### src/rtl/rseq_ctrl_if.sv
// rseq_ctrl_if
// Groups the request, ROM and uop-pipeline signals of the microsequence
// ROM sequencer.
//   master : the sequencer (rseq_ctrl). It takes the requests, stall and
//            ROM data, and drives the ROM address, uop slot, vec, busy and acks.
//   slave  : the environment around it (front end, ROM, downstream stage).
interface rseq_ctrl_if;
  logic         exc_req;
  logic [7:0]   exc_vec;
  logic         int_req;
  logic [7:0]   int_vec;
  logic         iret_req;
  logic         stall;
  logic [127:0] rseq_data;
  logic [2:0]   rseq_addr;
  logic         rseq_oe;
  logic         uop_v;
  logic [127:0] uop_data;
  logic [7:0]   vec;
  logic         busy;
  logic         exc_ack;
  logic         int_ack;
  logic         iret_ack;

  modport master (
    input  exc_req, exc_vec, int_req, int_vec, iret_req, stall, rseq_data,
    output rseq_addr, rseq_oe, uop_v, uop_data, vec, busy,
           exc_ack, int_ack, iret_ack
  );

  modport slave (
    output exc_req, exc_vec, int_req, int_vec, iret_req, stall, rseq_data,
    input  rseq_addr, rseq_oe, uop_v, uop_data, vec, busy,
           exc_ack, int_ack, iret_ack
  );
endinterface

### src/rtl/rseq_ctrl.sv
// rseq_ctrl
// Reader/sequencer for the 8 x 128-bit interrupt/exception/iret
// microsequence ROM. It arbitrates the three requests (exc > int > iret),
// jumps to the winner's entry point and then steps the ROM address once per
// unstalled cycle. Each word is registered into a single valid/stall slot
// for the downstream stage. While a sequence runs, busy stalls the front end.
// Ports:
//   clk  : system clock
//   rst  : synchronous, active-high reset
//   bus  : rseq_ctrl_if.master
//          in  : exc_req/exc_vec, int_req/int_vec, iret_req, stall, rseq_data
//          out : rseq_addr, rseq_oe, uop_v, uop_data, vec, busy,
//                exc_ack, int_ack, iret_ack
module rseq_ctrl #(
  parameter logic [2:0] EXC_BASE  = 3'd0,
  parameter logic [2:0] INT_BASE  = 3'd3,
  parameter logic [2:0] IRET_BASE = 3'd6,
  parameter int         END_BIT   = 127
) (
  input  logic         clk,
  input  logic         rst,
  rseq_ctrl_if.master  bus
);

  typedef enum logic {IDLE, SEQ} state_t;
  typedef enum logic [1:0] {K_EXC = 2'd0, K_INT = 2'd1, K_IRET = 2'd2} kind_t;

  state_t        r_state;
  kind_t         r_kind;
  logic [2:0]    r_addr;
  logic          r_uop_v;
  logic [127:0]  r_uop_data;
  logic [7:0]    r_vec;
  logic          r_busy;
  logic          r_exc_ack;
  logic          r_int_ack;
  logic          r_iret_ack;

  // A sequence ends on its flagged word, or at the top of the ROM. There is
  // no wrap back to 0 inside a sequence.
  logic w_last;
  // Only an exception interrupts a running sequence. An exception that is
  // already running cannot be nested.
  logic w_abort;

  assign w_last  = bus.rseq_data[END_BIT] || (r_addr == 3'd7);
  assign w_abort = bus.exc_req && (r_kind != K_EXC);

  always_ff @(posedge clk) begin
    if (rst) begin
      r_state    <= IDLE;
      r_kind     <= K_EXC;
      r_addr     <= 3'd0;
      r_uop_v    <= 1'b0;
      r_uop_data <= '0;
      r_vec      <= 8'd0;
      r_busy     <= 1'b0;
      r_exc_ack  <= 1'b0;
      r_int_ack  <= 1'b0;
      r_iret_ack <= 1'b0;
    end else begin
      // Acks are single-cycle pulses.
      r_exc_ack  <= 1'b0;
      r_int_ack  <= 1'b0;
      r_iret_ack <= 1'b0;
      case (r_state)
        IDLE: begin
          // The last word of the previous sequence stays in the slot until
          // the downstream stage takes it.
          if (!bus.stall) r_uop_v <= 1'b0;
          if (bus.exc_req) begin
            r_state   <= SEQ;
            r_busy    <= 1'b1;
            r_addr    <= EXC_BASE;
            r_kind    <= K_EXC;
            r_vec     <= bus.exc_vec;
            r_exc_ack <= 1'b1;
          end else if (bus.int_req) begin
            r_state   <= SEQ;
            r_busy    <= 1'b1;
            r_addr    <= INT_BASE;
            r_kind    <= K_INT;
            r_vec     <= bus.int_vec;
            r_int_ack <= 1'b1;
          end else if (bus.iret_req) begin
            r_state    <= SEQ;
            r_busy     <= 1'b1;
            r_addr     <= IRET_BASE;
            r_kind     <= K_IRET;
            r_vec      <= 8'd0;
            r_iret_ack <= 1'b1;
          end
        end
        SEQ: begin
          if (w_abort) begin
            // Restart at the exception entry. The word in the slot belongs
            // to the discarded sequence, so it is dropped even under stall.
            r_addr    <= EXC_BASE;
            r_kind    <= K_EXC;
            r_vec     <= bus.exc_vec;
            r_exc_ack <= 1'b1;
            r_uop_v   <= 1'b0;
          end else if (!bus.stall) begin
            r_uop_data <= bus.rseq_data;
            r_uop_v    <= 1'b1;
            if (w_last) begin
              r_state <= IDLE;
              r_busy  <= 1'b0;
              r_addr  <= 3'd0;
            end else begin
              r_addr <= r_addr + 3'd1;
            end
          end
        end
        default: r_state <= IDLE;
      endcase
    end
  end

  assign bus.rseq_addr = r_addr;
  assign bus.rseq_oe   = (r_state == SEQ);
  assign bus.uop_v     = r_uop_v;
  assign bus.uop_data  = r_uop_data;
  assign bus.vec       = r_vec;
  assign bus.busy      = r_busy;
  assign bus.exc_ack   = r_exc_ack;
  assign bus.int_ack   = r_int_ack;
  assign bus.iret_ack  = r_iret_ack;

endmodule
### src/flat_wrapper.sv
// flat-port wrapper written by rule: the top's interface ports become plain ports
module rseq_ctrl_flat 
#(
  parameter logic [2:0] EXC_BASE  = 3'd0,
  parameter logic [2:0] INT_BASE  = 3'd3,
  parameter logic [2:0] IRET_BASE = 3'd6,
  parameter int         END_BIT   = 127
)
  (clk, rst, bus_exc_req, bus_exc_vec, bus_int_req, bus_int_vec, bus_iret_req, bus_stall, bus_rseq_data, bus_rseq_addr, bus_rseq_oe, bus_uop_v, bus_uop_data, bus_vec, bus_busy, bus_exc_ack, bus_int_ack, bus_iret_ack);
  rseq_ctrl_if bus_i ();
  input  logic clk;
  input  logic rst;
  input wire logic [$bits(bus_i.exc_req)-1:0] bus_exc_req;
  input wire logic [$bits(bus_i.exc_vec)-1:0] bus_exc_vec;
  input wire logic [$bits(bus_i.int_req)-1:0] bus_int_req;
  input wire logic [$bits(bus_i.int_vec)-1:0] bus_int_vec;
  input wire logic [$bits(bus_i.iret_req)-1:0] bus_iret_req;
  input wire logic [$bits(bus_i.stall)-1:0] bus_stall;
  input wire logic [$bits(bus_i.rseq_data)-1:0] bus_rseq_data;
  output wire logic [$bits(bus_i.rseq_addr)-1:0] bus_rseq_addr;
  output wire logic [$bits(bus_i.rseq_oe)-1:0] bus_rseq_oe;
  output wire logic [$bits(bus_i.uop_v)-1:0] bus_uop_v;
  output wire logic [$bits(bus_i.uop_data)-1:0] bus_uop_data;
  output wire logic [$bits(bus_i.vec)-1:0] bus_vec;
  output wire logic [$bits(bus_i.busy)-1:0] bus_busy;
  output wire logic [$bits(bus_i.exc_ack)-1:0] bus_exc_ack;
  output wire logic [$bits(bus_i.int_ack)-1:0] bus_int_ack;
  output wire logic [$bits(bus_i.iret_ack)-1:0] bus_iret_ack;
  assign bus_i.exc_req = bus_exc_req;
  assign bus_i.exc_vec = bus_exc_vec;
  assign bus_i.int_req = bus_int_req;
  assign bus_i.int_vec = bus_int_vec;
  assign bus_i.iret_req = bus_iret_req;
  assign bus_i.stall = bus_stall;
  assign bus_i.rseq_data = bus_rseq_data;
  assign bus_rseq_addr = bus_i.rseq_addr;
  assign bus_rseq_oe = bus_i.rseq_oe;
  assign bus_uop_v = bus_i.uop_v;
  assign bus_uop_data = bus_i.uop_data;
  assign bus_vec = bus_i.vec;
  assign bus_busy = bus_i.busy;
  assign bus_exc_ack = bus_i.exc_ack;
  assign bus_int_ack = bus_i.int_ack;
  assign bus_iret_ack = bus_i.iret_ack;
  rseq_ctrl #(.EXC_BASE(EXC_BASE), .INT_BASE(INT_BASE), .IRET_BASE(IRET_BASE), .END_BIT(END_BIT)) u_core (.clk(clk), .rst(rst), .bus(bus_i));
endmodule
### config.mk
export PLATFORM = ihp-sg13g2
export DESIGN_NAME = rseq_ctrl_flat
export DESIGN_NICKNAME = d
export VERILOG_FILES = /design/src/rtl/rseq_ctrl_if.sv /design/src/rtl/rseq_ctrl.sv /design/src/flat_wrapper.sv
export SDC_FILE = /design/constraint.sdc
export NUM_CORES = 1
export LEC_CHECK = 0
export BUFFER_PORTS_ARGS = -buffer_cell sg13g2_buf_4
export CAP_MARGIN = 20
export CELL_PAD_IN_SITES_DETAIL_PLACEMENT = 0
export CELL_PAD_IN_SITES_GLOBAL_PLACEMENT = 1
export CORE_MARGIN = 24
export CORE_UTILIZATION = 40
export CTS_CLUSTER_DIAMETER = 80
export CTS_CLUSTER_SIZE = 7
export DETAILED_ROUTE_END_ITERATION = 7
export PLACE_DENSITY_LB_ADDON = 0.1
export SYNTH_ARGS = -nofsm -noshare
export SYNTH_HDL_FRONTEND = slang
export SYNTH_SLANG_ARGS = --single-unit
export TNS_END_PERCENT = 100
### constraint.sdc
create_clock -name clk -period 1.3 [get_ports clk]
set_input_delay 0.13 -clock clk [delete_from_list [all_inputs] [get_ports clk]]
set_output_delay 0.13 -clock clk [all_outputs]
set_load 0.01 [all_outputs]
==> reports/results.ini, run 1 <==
[layout]
antennaDiodeCount = 0
final_cells = 1346
area_growth_pct = 67.2
finalNetCount = 1485
design_area_sq_um = 22000
drive_above_1_share_pct = 44.6
final_cell_mix = 304 x buf_4, 157 x nand2_1, 147 x dfrbpq_1, 147 x tiehi, 136 x dlygate4sd3_1
final_common_cell = buf_4

[hold_path]
hold_class = in2reg
holdPathStages = 4

[cts]
htreeDepth = 5
numClockSinks = 147
post-cts-setup-buffer-count = 0
clockBufferDepth = 3
cts-root-buf = buf_8
path_clk_slew_ps = 30
cts_tree = built
cts_buffers = 49
clkLatencyLatePin_ps = 370
cts-resized-gates = 0
holdBufCountCts = 134

[synth]
ys_warn_count = 1
syn_inst = 676
syn-cell-area_sq_um = 13200
synth_seq_cells = 147
yosysSeqAreaShare_pct = 54.7
synth.avg_cell_area_sq_um = 19.5
synthFlopType = dfrbpq_1
ys_types = 29

[status]
status = finished, violations left
violations = fanout limit

[floorplanning]
row_count = 47
n_tap_cell = 0
die_x_microns = 229
core-area_sq_um = 32200
start_util_pct = 40.9
die-area_sq_um = 52700
die_y_microns = 229
top_level_ports = 295

[place]
dpl.hpwl_mm = 27.4
io_buffers = 294
place_inst = 1148
dp_slack_ps = 186
place.gp.congestion = 0.567
postPlaceCellArea_sq_um = 18200

[global_routing]
antenna_found_initial = 0
grt_pass1_wl_mm = 52.3
grt_max_degree = 17
grt_pass1_vias = 7215
grt_overflow = 0
grt_use_total_pct = 8.90

[routing]
routed_via_density = 4.80
routedWlPerCell_microns = 26.2
routed_wl_mm = 35.3
drtAntennaViolNets = 0
vias = 6467
drt-pass1-iter-count = 4
first_iter_violations = 244
drc_errors = 0

[timing]
post-route-period-util_pct = 86.1
whs_ps = 29.0
tightest_slew_ps = 285
max_freq_mhz = 893
relSlewSlack_pct = 88.6
rsz0062_at_grt = false
setup_slack_ps = 181
setup-violations-final = 0
fin_setup_tns_ps = 0
drv_fanout = 1
finalCriticalPeriod_ps = 1120
drv_slew = 0
hold_viol = 0
clock_skew_ps = 4.45

[job]
cap_violations = 0

[pwr]
p_int_w = 0.0110
pwr-share-clk_pct = 39.6
swShare_pct = 17.7
p_leak_nw = 872
seqPwrFrac_pct = 48.8
p_sw_w = 0.00236
combPwrFrac_pct = 11.6
power_density_nw_per_um2 = 605
peakVddDrop_mv = 19.9

[critical_path]
start_kind = flip-flop
cpMaxStageDelayCell = and3_2
max_stage_delay_ps = 200
crit-reg2reg-launch = u_core.r_kind[1]$_SDFFE_PP0P_
regToRegSetupSlack_ps = 180
cp_common_cell = buf_8
cp-endpoint = u_core.bus.uop_data[90]$_SDFFE_PP0P_
path_cells = o21ai_1, and3_2, buf_8, buf_8, buf_2, nand2_1, a21oi_1
crit_family = buffers and inverters
rr_endpoint = u_core.bus.uop_data[90]$_SDFFE_PP0P_
cp_max_fo = 8
worstSetupPathDepth = 7
crit_type = reg2reg
worst_setup_path_end_kind = flip-flop
cp.required_ps = 1540
cp.buffers_inverters = 3
rr_worst_depth = 7
worstPathArrival_ps = 1360
crit_start = u_core.r_kind[1]$_SDFFE_PP0P_

## stage by stage
step | util, % | power (W)
6_report | 68.3 | 0.0133
5_1_grt | 68.3 | 0.0138
4_1_cts | 68.2 | 0.0134
3_5_place_dp | 56.6 | 0.00783
3_3_place_gp | 56.6 | 0.00783
2_1_floorplan | - | 0.00721
## Yosys cell counts, types with 3 or more instances
library cell	instances	area [sq um]
nand2_1	157	1140
nand3_1	9	81.6
a21oi_2	101	1470
nand2b_1	3	27.2
nor2_1	14	102
nand2_2	112	1220
buf_4	3	43.5
dfrbpq_1	147	7200
a21oi_1	30	272
buf_16	14	635
o21ai_1	6	54.4
buf_8	13	307
buf_1	19	138
nor3_1	14	127
inv_1	4	21.8
buf_2	4	36.3
a22oi_1	4	43.4
and3_1	8	102
## worst min path at each step
stage / startpoint / to / slack [ps]
floorplan: bus_rseq_data[68] / u_core.bus.uop_data[68]$_SDFFE_PP0P_ / 230
global placement: u_core.bus.uop_data[94]$_SDFFE_PP0P_ / u_core.bus.uop_data[94]$_SDFFE_PP0P_ / 290
detailed placement: u_core.bus.uop_data[93]$_SDFFE_PP0P_ / u_core.bus.uop_data[93]$_SDFFE_PP0P_ / 290
CTS: bus_exc_vec[0] / u_core.bus.vec[0]$_SDFFE_PP0P_ / 4
global route: bus_exc_vec[7] / u_core.bus.vec[7]$_SDFFE_PP0P_ / 1
finish: bus_exc_vec[5] / u_core.bus.vec[5]$_SDFFE_PP0P_ / 30
## layer usage
layer	share of wire, %	GRT usage, %	routed length, microns	vias up
Metal5	0	0	0	-
Metal1	-	-	-	3504
Metal4	1.5	0.176	530	0
Metal3	47	14.6	16400	69
Metal2	52	21.5	18300	2894
## power groups by stage
| stage | combinational, W | sequential, W | clock, W |
|---|---|---|---|
| 6_report | 0.00155 | 0.00651 | 0.00528 |
| 5_1_grt | 0.00168 | 0.00653 | 0.00556 |
| 4_1_cts | 0.00155 | 0.00651 | 0.00535 |
| 3_5_place_dp | 0.00127 | 0.00656 | 0 |
| 3_3_place_gp | 0.00127 | 0.00655 | 0 |
| 2_1_floorplan | 0.000633 | 0.00658 | 0 |
## cells by family after synthesis
family	share of synthesized area, %
buffers and inverters	9.02
muxes	0.138
xor gates and xnor gates	0.110
DFF	54.7
and+or+nand+nor	21.8
AOI/OAI and AO/OA	14.3
other	0.0551
## registers in the layout (all words and copies together), names as in the netlist
| signal | count |
|---|---|
| u_core.bus.busy | 1 |
| u_core.bus.exc_ack | 1 |
| u_core.bus.int_ack | 1 |
| u_core.bus.iret_ack | 1 |
| u_core.bus.rseq_addr | 3 |
| u_core.bus.rseq_oe | 1 |
| u_core.bus.uop_data | 128 |
| u_core.bus.uop_v | 1 |
| u_core.bus.vec | 8 |
| u_core.r_kind | 2 |
## worst min-delay path: stages
cell and delay [ps]:
buf_4 60, nand2_1 30, and3_1 110, nor3_1 30
## cell type report
type | instances | area (sq um)
Multi-Input combinational cell | 470 | 4780
Fill cell | 1448 | 10200
Timing Repair Buffer | 515 | 7380
Tie cell | 147 | 1070
Sequential cell | 147 | 7200
Clock buffer | 49 | 1500
Inverter | 5 | 29.0
Clock inverter | 13 | 70.8
(Power assumes the default switching activity.)
==> run 2: changes to the inputs <==
--- a/config.mk
+++ b/config.mk
@@ -5,15 +5,15 @@
 export SDC_FILE = /design/constraint.sdc
 export NUM_CORES = 1
 export LEC_CHECK = 0
-export BUFFER_PORTS_ARGS = -buffer_cell sg13g2_buf_4
 export CAP_MARGIN = 20
 export CELL_PAD_IN_SITES_DETAIL_PLACEMENT = 0
 export CELL_PAD_IN_SITES_GLOBAL_PLACEMENT = 1
 export CORE_MARGIN = 24
-export CORE_UTILIZATION = 40
+export CORE_UTILIZATION = 45
 export CTS_CLUSTER_DIAMETER = 80
 export CTS_CLUSTER_SIZE = 7
 export DETAILED_ROUTE_END_ITERATION = 7
+export DONT_BUFFER_PORTS = 1
 export PLACE_DENSITY_LB_ADDON = 0.1
 export SYNTH_ARGS = -nofsm -noshare
 export SYNTH_HDL_FRONTEND = slang
==> reports/results.ini, run 2 (synthesis gave the netlist of run 1 again) <==
[place]
dpl.hpwl_mm = 24.1
io_buffers = 0
place.gp.congestion = 0.619

[timing]
relSlewSlack_pct = 72.7
rsz0062_at_grt = true
fin_setup_tns_ps = 0
clock_skew_ps = 6.96
max_freq_mhz = 801
finalCriticalPeriod_ps = 1250
hold_viol = 108
post-route-period-util_pct = 96.0
whs_ps = -139
setup-violations-final = 0
drv_fanout = 2
tightest_slew_ps = 684
drv_slew = 0

[critical_path]
cp.required_ps = 1550
worstPathArrival_ps = 1490
worst_setup_path_end_kind = flip-flop
start_kind = flip-flop
crit_type = reg2reg
cp_max_fo = 7

[cts]
numClockSinks = 147
htreeDepth = 5
cts-root-buf = buf_8
path_clk_slew_ps = 20
clkLatencyLatePin_ps = 370
cts_tree = built
clockBufferDepth = 3
cts_buffers = 49

[pwr]
power_density_nw_per_um2 = 715
fin_total_pwr_w = 0.0128
p_leak_nw = 817
peakVddDrop_mv = 7.85

[global_routing]
grt_max_degree = 148
grt_overflow = 0
grt_use_total_pct = 8.80
antenna_found_initial = 0
grt_pass1_wl_mm = 46.7
grt_pass1_vias = 5858

[status]
status = finished, violations left
violations = hold timing, fanout limit

[layout]
largest_reg_flops = 128
antennaDiodeCount = 0
final_cell_mix = 157 x nand2_1, 154 x dlygate4sd3_1, 147 x dfrbpq_1, 147 x tiehi, 112 x nand2_2
finalNetCount = 1186
drive_above_1_share_pct = 28.6
final_common_cell = nand2_1
num-fill-cells = 1343
area_growth_pct = 35.6

[routing]
drt-metal2-wl_mm = 16.8
routed_via_density = 5.32
drt-pass1-iter-count = 4
wl_metal4_microns = 476
highest_layer = Metal4
routed_wl_mm = 32.2
drtAntennaViolNets = 0
dr_wl_metal3_mm = 15.0
drc_errors = 0
routedWlPerCell_microns = 30.8
first_iter_violations = 272
vias = 5571

[floorplanning]
die_y_microns = 219
core-area_sq_um = 28400
top_level_ports = 295
row_count = 44
start_util_pct = 46.4
die_x_microns = 219
die-area_sq_um = 48000
n_tap_cell = 0

[hold_path]
hold_class = in2reg

[job]
cap_violations = 0

[run 2: changes by cell type in the layout (fill, tap and decap cells not counted), sizes merged]
cell / delta
buf: -317
dlygate4sd3: +18
[run 2: layout make-up]
type	count	area, sq um	share of cell area (%)
clock buffer	49	1500	8.42
clock inverter	13	70.8	0.396
inverter	5	29.0	0.162
multi-input combinational	470	4780	26.8
sequential	147	7200	40.3
tie	147	1070	5.97
timing repair buffer	216	3210	18.0
[run 2: per-stage QoR]
stage               utilization [%]  instances  area (sq um)  setup slack [ps]  hold WS, ps
floorplan                         -        822         14200               293          229
global placement               48.2        825         13700              99.7          230
detailed placement             48.2        827         13700             -51.1          232
CTS                            61.8       1029         17600              7.84         -117
global route                   62.9       1047         17900             -42.8        -37.7
finish                         62.9       1047         17900              51.4         -139
[run 2: worst paths after layout]
path                                               end  cells after the start  slack, ps                           from
setup / recovery          u_core.bus.busy$_SDFFE_PP0P_                      6         50  u_core.r_kind[0]$_SDFFE_PP0P_
hold / removal    u_core.bus.uop_data[14]$_SDFFE_PP0P_                      1       -140                            rst
setup reg to reg          u_core.bus.busy$_SDFFE_PP0P_                      6         50  u_core.r_kind[0]$_SDFFE_PP0P_
hold reg to reg          u_core.r_kind[1]$_SDFFE_PP0P_                      2        310  u_core.r_kind[1]$_SDFFE_PP0P_
[run 2: timing repair]
| action | 4_1_cts | 5_1_grt |
|---|---|---|
| endpoints found under the hold margin | 147 | 34 |
| cloned | 0 | 0 |
| setup buffers | 2 | 1 |
| endpoints found under the setup margin | 9 | 45 |
| resized for setup | 0 | 12 |
| pin swaps | 1 | 3 |
| hold buffers | 138 | 16 |
[run 2: metal layers]
metal	GRT usage, %	vias to the layer above
Metal3	14.7	75
Metal2	21.1	2589
Metal5	0	-
Metal4	0.0824	0
Metal1	-	2907
[run 2: power breakdown]
| group | total (W) | switching [W] | internal (W) |
|---|---|---|---|
| registers | 0.00661 | 0.000183 | 0.00643 |
| clock network | 0.00525 | 0.00157 | 0.00367 |
| logic | 0.000926 | 0.000434 | 0.000491 |
| total | 0.0128 | 0.00219 | 0.0106 |
[run 2: critical path, stage by stage, from the launching register on]
cell and delay (ps):
dfrbpq_1 170, o21ai_1 160, nand3_1 140, buf_4 130, nor2_2 80, nor3_1 60, dlygate4sd3_1 380
==> run 3: changes to the inputs <==
--- a/config.mk
+++ b/config.mk
@@ -5,16 +5,14 @@
 export SDC_FILE = /design/constraint.sdc
 export NUM_CORES = 1
 export LEC_CHECK = 0
+export ABC_AREA = 1
 export CAP_MARGIN = 20
-export CELL_PAD_IN_SITES_DETAIL_PLACEMENT = 0
-export CELL_PAD_IN_SITES_GLOBAL_PLACEMENT = 1
 export CORE_MARGIN = 24
 export CORE_UTILIZATION = 45
 export CTS_CLUSTER_DIAMETER = 80
 export CTS_CLUSTER_SIZE = 7
 export DETAILED_ROUTE_END_ITERATION = 7
 export DONT_BUFFER_PORTS = 1
-export PLACE_DENSITY_LB_ADDON = 0.1
 export SYNTH_ARGS = -nofsm -noshare
 export SYNTH_HDL_FRONTEND = slang
 export SYNTH_SLANG_ARGS = --single-unit
==> reports/results.ini, run 3 <==
[status]
status = finished, violations left
violations = fanout limit

[layout]
drive_above_1_share_pct = 8.04
largest_reg_flops = 128
final_cell_mix = 293 x nor2_1, 165 x nand2_1, 147 x dfrbpq_1, 147 x tiehi, 132 x dlygate4sd3_1
design_area_sq_um = 18600
fin_util_pct = 62.9
final_common_cell = nor2_1
finalNetCount = 1396
area_growth_pct = 36.6
antennaDiodeCount = 0

[cts]
cts_buffers = 49
path_clk_slew_ps = 30
htreeDepth = 5
cts_tree = built
clockBufferDepth = 3
clkLatencyLatePin_ps = 370
cts-root-buf = buf_8
numClockSinks = 147
post-cts-setup-buffer-count = 0

[floorplanning]
die-area_sq_um = 49200
top_level_ports = 295
core-area_sq_um = 29600
n_tap_cell = 0
start_util_pct = 46.0
row_count = 45
die_y_microns = 222
die_x_microns = 222

[synth]
ys_top_cells_by_count = 293 x nor2_1, 165 x nand2_1, 147 x dfrbpq_1, 128 x nand3b_1, 30 x buf_2
synthFlopType = dfrbpq_1
yosysTopAreaCell = dfrbpq_1
yosysSeqAreaShare_pct = 52.9
syn_inst = 860
ys_warn_count = 1
synth.avg_cell_area_sq_um = 15.8
synth_most_common_cell = nor2_1
ys_types = 19
synth_seq_cells = 147
ys_top_cells_by_area = dfrbpq_1 53%, nor2_1 16%, nand3b_1 12%, nand2_1 8.8%, buf_8 3.6%
syn-cell-area_sq_um = 13600
synth_top_area_share_pct = 52.9

[routing]
first_iter_violations = 260
vias = 6492
routed_wl_mm = 35.4
drtAntennaViolNets = 0
routedWlPerCell_microns = 28.2
drt-pass1-iter-count = 4
drc_errors = 0
routed_via_density = 5.16

[pwr]
p_sw_w = 0.00246
peakVddDrop_mv = 9.38
power_density_nw_per_um2 = 715
p_int_w = 0.0108
p_leak_nw = 823
combPwrFrac_pct = 8.8
swShare_pct = 18.5
seqPwrFrac_pct = 51.3
pwr-share-clk_pct = 39.9

[timing]
rsz0062_at_grt = false
drv_fanout = 1
hold_viol = 0
setup_slack_ps = 103
setup-violations-final = 0
finalCriticalPeriod_ps = 1200
post-route-period-util_pct = 92.1
tightest_slew_ps = 188
clock_skew_ps = 4.37
drv_slew = 0
fin_setup_tns_ps = 0
max_freq_mhz = 836
relSlewSlack_pct = 92.5

[place]
io_buffers = 0
place.gp.congestion = 0.579
postPlaceCellArea_sq_um = 14900
dp_slack_ps = 85.6
dpl.hpwl_mm = 26.8

[global_routing]
grt_pass1_vias = 6687
grt_max_degree = 17
grt_pass1_wl_mm = 51.9
grt_overflow = 0
antenna_found_initial = 0
grt_use_total_pct = 9.54

[critical_path]
crit_type = reg2reg
worst_setup_path_end_kind = flip-flop
cp.required_ps = 1540
start_kind = flip-flop
worstPathArrival_ps = 1440
cp_max_fo = 8

[job]
cap_violations = 0

[hold_path]
hold_class = in2reg

==> run 3: changes by cell type after synthesis, sizes merged, moves of 4 or more <==
cell	change
and3	-9
o21ai	-6
a21oi	-127
buf	+10
inv	+11
nand3b	+128
nor3	-10
nand3	-4
a22oi	-4
nand2	-99
nor2	+288
nor2b	+18
==> run 3: layer usage <==
layer   global-route usage (%)  routed length, microns  vias up
Metal3                    15.6                   16500      104
Metal4                   0.198                     741        0
Metal1                       -                       -     3467
Metal5                       0                       0        -
Metal2                    23.1                   18100     2921
==> run 3: layout make-up <==
type | count | area [sq um]
inverter | 16 | 88.9
fill | 1483 | 11000
multi-input combinational | 633 | 5410
tie | 147 | 1070
clock inverter | 13 | 70.8
clock buffer | 49 | 1500
timing repair buffer | 252 | 3240
sequential | 147 | 7200
==> run 3: cells by family after synthesis <==
kind of cell / count (synthesis) / share of synthesized area (%)
other: 1 / 0.0533
flip-flops: 147 / 52.9
buffers and inverters: 79 / 7.27
AND/OR/NAND/NOR: 629 / 39.5
AO/OA/AOI/OAI: 4 / 0.267
==> run 3: final timing paths <==
path                                               startpoint                                    end  slack [ps]  cells after the start
worst max-delay path            u_core.r_kind[1]$_SDFFE_PP0P_  u_core.bus.uop_data[115]$_SDFFE_PP0P_         100                     11
worst min-delay path                             bus_iret_req   u_core.bus.rseq_addr[0]$_SDFFE_PP0P_          30                      4
worst max register to register  u_core.r_kind[1]$_SDFFE_PP0P_  u_core.bus.uop_data[115]$_SDFFE_PP0P_         100                     11
worst min register to register  u_core.r_kind[1]$_SDFFE_PP0P_          u_core.r_kind[1]$_SDFFE_PP0P_         330                      2
==> run 3: repair_timing <==
action                                  CTS  global route
endpoints found under the setup margin    0             5
hold buffers                            132             0
hold endpoints to repair                140             0
gates resized for setup                   0             2
==> run 3: per-stage QoR <==
| stage | total power, W | std cells | hold WS, ps |
|---|---|---|---|
| after floorplan | 0.00751 | 1006 | 230 |
| after global routing | 0.0137 | 1257 | 36.6 |
| after global placement | 0.00775 | 1061 | 194 |
| final | 0.0133 | 1257 | 25.9 |
| after detailed placement | 0.00777 | 1063 | 196 |
| after CTS | 0.0133 | 1257 | 10.2 |
==> run 3: critical path, cell delays in order, from the launching register on <==
cell and delay (ps):
dfrbpq_1 200, inv_1 40, nand2_1 50, nand2_2 50
nand2_2 70, nor2_2 90, buf_4 150, buf_8 80
buf_2 120, buf_1 100, nor2_1 40, nor2_1 70
==> run 3: power by group through the flow <==
stage / combinational [W] / clock (W) / sequential, W
global placement: 0.000876 / 0 / 0.00688
detailed placement: 0.000893 / 0 / 0.00688
floorplan: 0.000762 / 0 / 0.00675
CTS: 0.00115 / 0.00536 / 0.00683
global route: 0.00130 / 0.00559 / 0.00685
finish: 0.00117 / 0.00530 / 0.00682
